==> config.mk <==
export PLATFORM = ihp-sg13g2
export DESIGN_NAME = pll_reset_ctrl_flat
export DESIGN_NICKNAME = d
export VERILOG_FILES = /design/src/rtl/pll_reset_ctrl_if.sv /design/src/rtl/pll_reset_ctrl.sv /design/src/flat_wrapper.sv
export SDC_FILE = /design/constraint.sdc
export NUM_CORES = 1
export LEC_CHECK = 0
export BUFFER_PORTS_ARGS = -buffer_cell sg13g2_buf_2
export CAP_MARGIN = 20
export CELL_PAD_IN_SITES_DETAIL_PLACEMENT = 0
export CELL_PAD_IN_SITES_GLOBAL_PLACEMENT = 1
export CORE_UTILIZATION = 45
export CTS_CLUSTER_SIZE = 7
export DETAILED_ROUTE_END_ITERATION = 12
export GPL_ROUTABILITY_DRIVEN = 0
export PLACE_DENSITY = 0.85
export SYNTH_ARGS = -nofsm -noshare
export SYNTH_HDL_FRONTEND = slang
export SYNTH_SLANG_ARGS = --single-unit
==> constraint.sdc <==
create_clock -name clk -period 1.45 [get_ports clk]
set_input_delay 0.3625 -clock clk [delete_from_list [all_inputs] [get_ports clk]]
set_output_delay 0.3625 -clock clk [all_outputs]
set_load 0.005 [all_outputs]
==> src/rtl/pll_reset_ctrl_if.sv <==
// Signal bundle between the PLL reset controller and the PLL / downstream reset tree.
// Level signals only, no handshake: each output is a registered level that is valid every cycle.
interface pll_reset_ctrl_if;
  logic       pll_locked;
  logic       pll_rst;
  logic       sys_reset;
  logic       locked_sync;
  logic [3:0] retry_cnt;
  logic [1:0] state;

  modport master (
    input  pll_locked,
    output pll_rst,
    output sys_reset,
    output locked_sync,
    output retry_cnt,
    output state
  );

  modport slave (
    output pll_locked,
    input  pll_rst,
    input  sys_reset,
    input  locked_sync,
    input  retry_cnt,
    input  state
  );
endinterface

==> src/rtl/pll_reset_ctrl.sv <==
// PLL reset sequencer: pulses the PLL reset, waits for a stable lock, then releases the
// system reset; retries on lock timeout or loss of lock while running.
module pll_reset_ctrl #(
  parameter int RST_CYCLES    = 16,
  parameter int LOCK_TIMEOUT  = 65535,
  parameter int STABLE_CYCLES = 1024
) (
  input logic               clk,
  input logic               reset,
  pll_reset_ctrl_if.master  bus
);

  typedef enum logic [1:0] {
    PLL_RST   = 2'd0,
    WAIT_LOCK = 2'd1,
    STABLE    = 2'd2,
    RUN       = 2'd3
  } state_e;

  localparam int MAX_AB = (RST_CYCLES > LOCK_TIMEOUT) ? RST_CYCLES : LOCK_TIMEOUT;
  localparam int MAX_P  = (MAX_AB > STABLE_CYCLES) ? MAX_AB : STABLE_CYCLES;
  localparam int CW     = (MAX_P > 1) ? $clog2(MAX_P) : 1;

  state_e        state_q;
  logic [CW-1:0] cnt_q;
  logic          sync1_q;
  logic          sync2_q;
  logic          pll_rst_q;
  logic          sys_reset_q;
  logic [3:0]    retry_q;
  logic [3:0]    retry_d;

  assign retry_d = (retry_q == 4'hF) ? retry_q : retry_q + 4'd1;

  always_ff @(posedge clk or posedge reset) begin
    if (reset) begin
      sync1_q <= 1'b0;
      sync2_q <= 1'b0;
    end else begin
      sync1_q <= bus.pll_locked;
      sync2_q <= sync1_q;
    end
  end

  // Lock loss is evaluated before any counter expiry so a lost lock never releases or retries early.
  always_ff @(posedge clk or posedge reset) begin
    if (reset) begin
      state_q     <= PLL_RST;
      cnt_q       <= '0;
      pll_rst_q   <= 1'b1;
      sys_reset_q <= 1'b1;
      retry_q     <= 4'd0;
    end else begin
      case (state_q)
        PLL_RST: begin
          if (cnt_q == CW'(RST_CYCLES - 1)) begin
            state_q   <= WAIT_LOCK;
            cnt_q     <= '0;
            pll_rst_q <= 1'b0;
          end else begin
            cnt_q <= cnt_q + 1'b1;
          end
        end
        WAIT_LOCK: begin
          if (sync2_q) begin
            state_q <= STABLE;
            cnt_q   <= '0;
          end else if (cnt_q == CW'(LOCK_TIMEOUT - 1)) begin
            state_q   <= PLL_RST;
            cnt_q     <= '0;
            pll_rst_q <= 1'b1;
            retry_q   <= retry_d;
          end else begin
            cnt_q <= cnt_q + 1'b1;
          end
        end
        STABLE: begin
          if (!sync2_q) begin
            state_q <= WAIT_LOCK;
            cnt_q   <= '0;
          end else if (cnt_q == CW'(STABLE_CYCLES - 1)) begin
            state_q     <= RUN;
            cnt_q       <= '0;
            sys_reset_q <= 1'b0;
          end else begin
            cnt_q <= cnt_q + 1'b1;
          end
        end
        RUN: begin
          if (!sync2_q) begin
            state_q     <= PLL_RST;
            cnt_q       <= '0;
            pll_rst_q   <= 1'b1;
            sys_reset_q <= 1'b1;
            retry_q     <= retry_d;
          end
        end
        default: begin
          state_q     <= PLL_RST;
          cnt_q       <= '0;
          pll_rst_q   <= 1'b1;
          sys_reset_q <= 1'b1;
        end
      endcase
    end
  end

  assign bus.pll_rst     = pll_rst_q;
  assign bus.sys_reset   = sys_reset_q;
  assign bus.locked_sync = sync2_q;
  assign bus.retry_cnt   = retry_q;
  assign bus.state       = state_q;

endmodule
==> src/flat_wrapper.sv <==
// flat-port wrapper written by rule: the top's interface ports become plain ports
module pll_reset_ctrl_flat 
#(
  parameter int RST_CYCLES    = 16,
  parameter int LOCK_TIMEOUT  = 65535,
  parameter int STABLE_CYCLES = 1024
)
  (clk, reset, bus_pll_locked, bus_pll_rst, bus_sys_reset, bus_locked_sync, bus_retry_cnt, bus_state);
  pll_reset_ctrl_if bus_i ();
  input logic clk;
  input logic reset;
  input wire logic [$bits(bus_i.pll_locked)-1:0] bus_pll_locked;
  output wire logic [$bits(bus_i.pll_rst)-1:0] bus_pll_rst;
  output wire logic [$bits(bus_i.sys_reset)-1:0] bus_sys_reset;
  output wire logic [$bits(bus_i.locked_sync)-1:0] bus_locked_sync;
  output wire logic [$bits(bus_i.retry_cnt)-1:0] bus_retry_cnt;
  output wire logic [$bits(bus_i.state)-1:0] bus_state;
  assign bus_i.pll_locked = bus_pll_locked;
  assign bus_pll_rst = bus_i.pll_rst;
  assign bus_sys_reset = bus_i.sys_reset;
  assign bus_locked_sync = bus_i.locked_sync;
  assign bus_retry_cnt = bus_i.retry_cnt;
  assign bus_state = bus_i.state;
  pll_reset_ctrl #(.RST_CYCLES(RST_CYCLES), .LOCK_TIMEOUT(LOCK_TIMEOUT), .STABLE_CYCLES(STABLE_CYCLES)) u_core (.clk(clk), .reset(reset), .bus(bus_i));
endmodule
==> results.env, run 1 <==
FIRSTDRTPASSITERS=4
TIMING.CRITICAL_PATH.ARRIVAL_NS=1.32
LEAKAGEPOWER_nW=170
DIE_AREA_UM2=11800
TIMING_WORST_SLEW_PIN_VALUE_NS=0.244
ROUTED-VIA-COUNT=1028
DP_CELLS=158
NUMPORTBUFFERS=11
FLOORPLAN.ROWS=19
VERTICAL_DIE_DIMENSION_UM=108
HOLD_PATH_CLASS='register to register'
YOSYS.CELL_COUNT.TOP_TYPE='dfrbpq_1'
MAX_FREQ_MHz=799
WORST_CLOCK_SKEW_NS=0.00292
NUMBER_OF_MAX_FANOUT_VIOLATIONS_IN_THE_FINAL_REPORT=0
CLOCKBUFFERDEPTH=2
VIAS_IN_THE_FIRST_GLOBAL_ROUTE=1057
POWER_FRAC_CLOCK=0.151
RELSLEWSLACK=0.903
IOS=12
ANT_CELLS=0
DIE_X_UM=108
ROUTE.DETAILED.DRC=0
FINISH.NET_COUNT=168
YS_WARN_COUNT=1
FIN_TNS_SETUP_NS=0
MAXSLEWVIOLCOUNT=0
WORSTSETUPENDPOINTTYPE='register'
TYPE_OF_THE_WORST_SETUP_PATH='register to register'
FIN_CELLS=165
SYN-MEAN-INSTANCE-AREA_UM2=17.1
DRIVE_ABOVE_1_SHARE=0.115
TIMING.FINAL.HOLD_VIOLATIONS=0
SYN-NUM-NETS=145
POWER.COMBINATIONAL.FRACTION=0.182
CTS_BUFFERS=5
RSZ0062_AT_GRT='false'
FIN_CRIT_SH=0.864
YOSYS_MOST_USED_DFF='dfrbpq_1'
PATH_MAX_FANOUT=7
CRITICAL_PATH_REQUIRED_NS=1.52
FIN_AREA_UM2=2630
SETUP.WORST_PATH.START_CLASS='register'
CORE_UM2=5240
POST_CTS_RESIZE_COUNT=0
WIRE_LENGTH_OF_THE_FIRST_GLOBAL_ROUTING_PASS_UM=6470
FINISH.UTILIZATION=0.502
GR-USAGE-ALL-LAYERS=0.0486
POWER.SHARE.SEQUENTIAL=0.667
ROUTED_WL_UM=3880
POST_SYNTH_TOP_AREA_SHARE=0.525
CTS_SETUP_BUFFERS=0
NETLIST_TOP_CELLS_COUNT='26 x dfrbpq_1, 21 x nor2_1, 11 x xor2_1'
CTS_ROOT_BUF='buf_4'
DRT_ITER0_DRC=66
SYNTH_SEQUENTIAL_AREA_RATIO=0.525
CTS_TREE='built'
FILLERINSTANCES=318
SETUP_VIOL=0
POWER_SWITCHING_SHARE=0.228
POST_CTS_HOLD_BUFFER_COUNT=0
GLOBAL_ROUTE.OVERFLOW_TOTAL=0
POWER_REPORT.INTERNAL_TOTAL_mW=1.43
SYNTH.DISTINCT_CELLS=27
INITIAL_UTILIZATION=0.463
NETLIST_TOP_CELLS_AREA='dfrbpq_1 52%, xor2_1 6.6%, nor2_1 6.3%'
YOSYS_REGISTER_BITS=26
SYNTH_CELLS=142
MAXCAPVIOLATIONS=0
INSERTION_DELAY_NS=0.19
CLKSLEWWORSTSETUPHOLDPATHS_NS=0.05
ANT_NETS=0
POWER_DISSIPATED_BY_SWITCHING_NET_LOADS_mW=0.422
ROUTED_VIA_DENSITY=6.23
FIN_CRIT_NS=1.25
DETAILED_PLACE.AREA_UM2=2550
FLOORPLAN.TAPCELLS=0
PLACE_HPWL_UM=2960
GRT_MAX_DEGREE=9
CTS.SINK_COUNT=26
SYNTH_AREA_UM2=2430
WL_PER_CELL_UM=23.5
SYNTH_AREA_LEADER='dfrbpq_1'
IR_WORST_VDD_mV=4.26
PWR_DENSITY_CELL_nW_PER_UM2=705
SYN_TO_FINAL_GROWTH_PCT=8.37
RESULT_OF_THE_RUN='finished clean'
ANTENNA_FOUND_INITIAL=0
H-TREE-DEPTH=2
==> registers in the layout, indices dropped and copies added (netlist names) <==
register	flops
u_core.bus.locked_sync	1
u_core.bus.sys_reset	1
u_core.sync1_q	1
u_core.bus.state	2
u_core.cnt_q	16
u_core.bus.retry_cnt	4
u_core.bus.pll_rst	1
==> layout make-up <==
class	instances	area (um2)	share of cell area
Inverter	8	43.5	0.0166
Clock inverter	2	10.9	0.00414
Sequential cell	26	1270	0.484
Clock buffer	5	72.6	0.0276
Timing Repair Buffer	19	158	0.0600
Multi-Input combinational cell	105	1070	0.408
==> power groups by stage <==
stage               Sequential, mW  Clock [mW]  Combinational (mW)
finish                        1.24       0.281               0.337
floorplan                     1.22           0               0.243
CTS                           1.24       0.292               0.342
detailed placement            1.25           0               0.339
global route                  1.25       0.317               0.379
global placement              1.24           0               0.332
==> routing by layer <==
layer	vias to the layer above	GRT usage	wire, um
Metal5	-	0	0
Metal1	549	-	-
Metal2	457	0.128	2010
Metal4	0	0	110
Metal3	22	0.0737	1760
==> cells in the final DEF (no fill, tap or decap) <==
cell type	count
a21o_1	1
a21oi_1	8
a21oi_2	1
a22oi_1	2
and2_1	5
and2_2	1
and3_1	4
and4_1	2
buf_1	8
buf_2	11
buf_4	5
dfrbpq_1	26
inv_1	10
mux2_1	3
nand2_1	8
nand2b_1	3
nand3_1	10
nand4_1	5
nor2_1	21
nor2b_1	3
nor3_1	3
nor3_2	1
nor4_1	2
o21ai_1	5
or2_1	1
or3_1	1
xnor2_1	4
xor2_1	11
==> path summary, 6_finish.rpt <==
check,startpoint,to,slack (ns),cells after the start
worst max-delay path,u_core.cnt_q[1],u_core.cnt_q[13],0.20,6
worst min-delay path,u_core.sync1_q,u_core.bus.locked_sync,0.20,0
worst max register to register,u_core.cnt_q[1],u_core.cnt_q[13],0.20,6
worst min register to register,u_core.sync1_q,u_core.bus.locked_sync,0.20,0
max in group asynchronous,reset,u_core.cnt_q[13],0.62,3
min in group asynchronous,reset,u_core.bus.state[1],0.53,2
==> metrics by stage <==
stage / setup slack, ns / hold WS [ns] / total power [mW]
2_1_floorplan: 0.345 / 0.184 / 1.46
3_3_place_gp: 0.235 / 0.189 / 1.58
3_5_place_dp: 0.224 / 0.191 / 1.59
4_1_cts: 0.203 / 0.204 / 1.87
5_1_grt: 0.0786 / 0.211 / 1.95
6_report: 0.198 / 0.201 / 1.86
==> cell families (layout without fill, tap and decap cells) <==
family / after synthesis / after routing / synth area share
AO/OA/AOI/OAI: 17 / 17 / 0.0687
AND/OR/NAND/NOR: 70 / 70 / 0.261
XOR/XNOR: 15 / 15 / 0.0897
flip-flops: 26 / 26 / 0.525
buffers and inverters: 11 / 34 / 0.0336
multiplexers: 3 / 3 / 0.0224
==> critical path: stages (launching register included) <==
cell	delay, ns
dfrbpq_1	0.24
and3_1	0.16
and3_1	0.23
buf_1	0.16
nand4_1	0.15
xor2_1	0.13
nor2_1	0.05
No activity file was read; power rests on OpenSTA's default activity.
==> run 2, diff against run 1 <==
--- a/config.mk
+++ b/config.mk
@@ -5,6 +5,7 @@
 export SDC_FILE = /design/constraint.sdc
 export NUM_CORES = 1
 export LEC_CHECK = 0
+export ABC_AREA = 1
 export BUFFER_PORTS_ARGS = -buffer_cell sg13g2_buf_2
 export CAP_MARGIN = 20
 export CELL_PAD_IN_SITES_DETAIL_PLACEMENT = 0
@@ -13,7 +14,7 @@
 export CTS_CLUSTER_SIZE = 7
 export DETAILED_ROUTE_END_ITERATION = 12
 export GPL_ROUTABILITY_DRIVEN = 0
-export PLACE_DENSITY = 0.85
+export PLACE_DENSITY = 0.87
 export SYNTH_ARGS = -nofsm -noshare
 export SYNTH_HDL_FRONTEND = slang
 export SYNTH_SLANG_ARGS = --single-unit
==> run 2 against run 1 <==
  * Die area up 3.0%
  * Global-route usage down 0.17 points
  * Critical endpoint unchanged
  * Hold slack worse by 0.0028 ns
  * Synthesized area up 4.4%
  * Non-clock buffer count down 2
  * Clock power about the same
==> results.env, run 2 <==
ROUTED-VIA-COUNT=1118
HOLD_START='u_core.sync1_q'
DIE_X_UM=110
ANT_CELLS=0
ROUTED_WL_UM=3770
PATH_MAX_FANOUT=8
FIN_TNS_SETUP_NS=0
TIMING.FINAL.HOLD_VIOLATIONS=0
CRIT_FAMILY='simple AND/OR/NAND/NOR gates'
RELSLEWSLACK=0.897
TIMING_WORST_SLEW_PIN_VALUE_NS=0.258
SYNTH_SEQUENTIAL_AREA_RATIO=0.503
YOSYS_MOST_USED_DFF='dfrbpq_1'
GLOBAL_ROUTE.OVERFLOW_TOTAL=0
VERTICAL_DIE_DIMENSION_UM=110
POST_CTS_HOLD_BUFFER_COUNT=0
CORE_UM2=5340
DRIVE_ABOVE_1_SHARE=0.152
POST_SYNTH_TOP_AREA_SHARE=0.503
WORST_R2R_STARTPOINT='u_core.cnt_q[4]'
SYNTH.DISTINCT_CELLS=21
NUMPORTBUFFERS=11
CRITICAL_PATH.STARTPOINT='u_core.cnt_q[4]'
METAL4WIRELENGTH_UM=61
IR_WORST_VDD_mV=7.36
GR-USAGE-ALL-LAYERS=0.0469
ROUTED_VIA_DENSITY=5.68
YOSYS.CELL_COUNT.TOP_TYPE='nor2_1'
FINISH.UTILIZATION=0.515
GRT_MAX_DEGREE=9
SYN-NUM-NETS=177
FLOORPLAN.TAPCELLS=0
RESULT_OF_THE_RUN='finished clean'
FIN_CRIT_NS=1.32
CTS_TREE='built'
FIRSTDRTPASSITERS=4
POWER.TOTAL_mW=1.96
CRIT_BUF_INV=1
FILLERINSTANCES=308
POST_CTS_RESIZE_COUNT=0
RSZ0062_AT_GRT='false'
ANTENNA_FOUND_INITIAL=0
MAX_STAGE_DELAY_NS=0.23
FINISH.NET_COUNT=200
FINAL_CELL_MIX='34 x nor2_1, 27 x nand2_1, 26 x dfrbpq_1'
INSERTION_DELAY_NS=0.19
CLKSLEWWORSTSETUPHOLDPATHS_NS=0.05
WIRE_LENGTH_OF_THE_FIRST_GLOBAL_ROUTING_PASS_UM=6350
NUMBER_OF_MAX_FANOUT_VIOLATIONS_IN_THE_FINAL_REPORT=0
DRT_ITER0_DRC=45
TIMING.CRITICAL_PATH.ARRIVAL_NS=1.39
CLOCKBUFFERDEPTH=2
CRITICAL_PATH_REQUIRED_NS=1.53
FIN_CRIT_SH=0.909
REGISTERS.TOP_BY_FF_COUNT='u_core.cnt_q'
WORSTSETUPENDPOINTTYPE='register'
ANT_NETS=0
SYNTH_AREA_LEADER='dfrbpq_1'
WL_PER_CELL_UM=19.1
NETLIST_TOP_CELLS_AREA='dfrbpq_1 50%, nor2_1 9.7%, nand2_1 7.7%'
TYPE_OF_THE_WORST_SETUP_PATH='register to register'
SYNTH_CELLS=174
ROUTE.DETAILED.DRC=0
HOLD_PATH_CLASS='register to register'
SYN-MEAN-INSTANCE-AREA_UM2=14.6
CTS.SINK_COUNT=26
PLACE_HPWL_UM=2990
INITIAL_UTILIZATION=0.474
SETUP_VIOL=0
H-TREE-DEPTH=2
MAXCAPVIOLATIONS=0
CRITICAL_PATH.SLOWEST_CELL='dfrbpq_1'
DIE_AREA_UM2=12100
VIAS_IN_THE_FIRST_GLOBAL_ROUTE=1105
PWR_DENSITY_CELL_nW_PER_UM2=711
MOSTFREQUENTLAYOUTCELL='nor2_1'
CTS_BUFFERS=5
NETLIST_TOP_CELLS_COUNT='34 x nor2_1, 27 x nand2_1, 26 x dfrbpq_1'
YOSYS_REGISTER_BITS=26
PATH_CELLS='nand2_2 -> nor2_2 -> nand2_1 -> nor2_2 -> nor3_2 -> nor3_2 -> buf_1 -> nor3_1'
CTS_ROOT_BUF='buf_4'
SYNTH_AREA_UM2=2530
METAL3WIRELENGTH_UM=1590
YS_WARN_COUNT=1
LARGEST_REGISTER_FFS=16
SETUP.WORST_PATH.START_CLASS='register'
MAX_FREQ_MHz=759
LEAKAGEPOWER_nW=173
SYN_TO_FINAL_GROWTH_PCT=8.66
CTS_SETUP_BUFFERS=0
WORST_CLOCK_SKEW_NS=0.000998
IOS=12
MAXSLEWVIOLCOUNT=0
METAL2WIRELENGTH_UM=2120
FLOORPLAN.ROWS=19
==> run 2: changes by cell type after synthesis, moves of 4 or more <==
cell | previous run | this run
nand4_1 | 5 | 0
xor2_1 | 11 | 3
nand2_1 | 8 | 27
and2_1 | 5 | 1
inv_1 | 8 | 18
nand2_2 | 0 | 6
nor2_2 | 0 | 4
nor2_1 | 21 | 34
nor3_1 | 3 | 11
==> run 2: cell families (layout without fill, tap and decap cells) <==
group / count (synthesis) / after routing / synth area share
AOI/OAI and AO/OA: 14 / 14 / 0.0515
xor gates and xnor gates: 6 / 6 / 0.0344
and+or+nand+nor: 109 / 109 / 0.364
buffers and inverters: 19 / 42 / 0.0480
DFF: 26 / 26 / 0.503
==> run 2: path summary, 6_finish.rpt <==
| path | to | slack [ns] | depth (start not counted) |
|---|---|---|---|
| max reg2reg | u_core.cnt_q[13] | 0.13 | 8 |
| max | u_core.cnt_q[13] | 0.13 | 8 |
| min in group asynchronous | u_core.cnt_q[14] | 0.53 | 2 |
| min reg2reg | u_core.bus.locked_sync | 0.20 | 0 |
| min | u_core.bus.locked_sync | 0.20 | 0 |
| max in group asynchronous | u_core.bus.retry_cnt[2] | 0.63 | 4 |
==> run 2: cell type report <==
class	instances	area, um2	share of cell area
clock buffer	5	72.6	0.0264
clock inverter	2	10.9	0.00395
inverter	18	98.0	0.0356
multi-input combinational	129	1140	0.414
sequential	26	1270	0.462
timing repair buffer	17	160	0.0580
==> run 2: per-layer routing <==
layer   GRT usage  share of wire  vias up
Metal1          -              -      618
Metal2      0.121           0.56      481
Metal3     0.0722           0.42       19
Metal4    0.00119          0.016        0
Metal5          0              0        -
==> run 2: report_power, final <==
| group | total [mW] | internal (mW) | switching (mW) |
|---|---|---|---|
| Sequential | 1.22 | 1.13 | 0.0851 |
| Clock | 0.280 | 0.132 | 0.148 |
| Combinational | 0.460 | 0.191 | 0.268 |
| Total | 1.96 | 1.46 | 0.502 |
==> run 2: metrics by stage <==
stage / setup slack [ns] / instances / hold slack (ns) / instance area (um2)
floorplan: 0.433 / 174 / 0.184 / 2530
global placement: 0.231 / 190 / 0.188 / 2670
detailed placement: 0.142 / 190 / 0.188 / 2670
CTS: 0.121 / 197 / 0.201 / 2750
global route: 0.00774 / 197 / 0.205 / 2750
finish: 0.133 / 197 / 0.198 / 2750
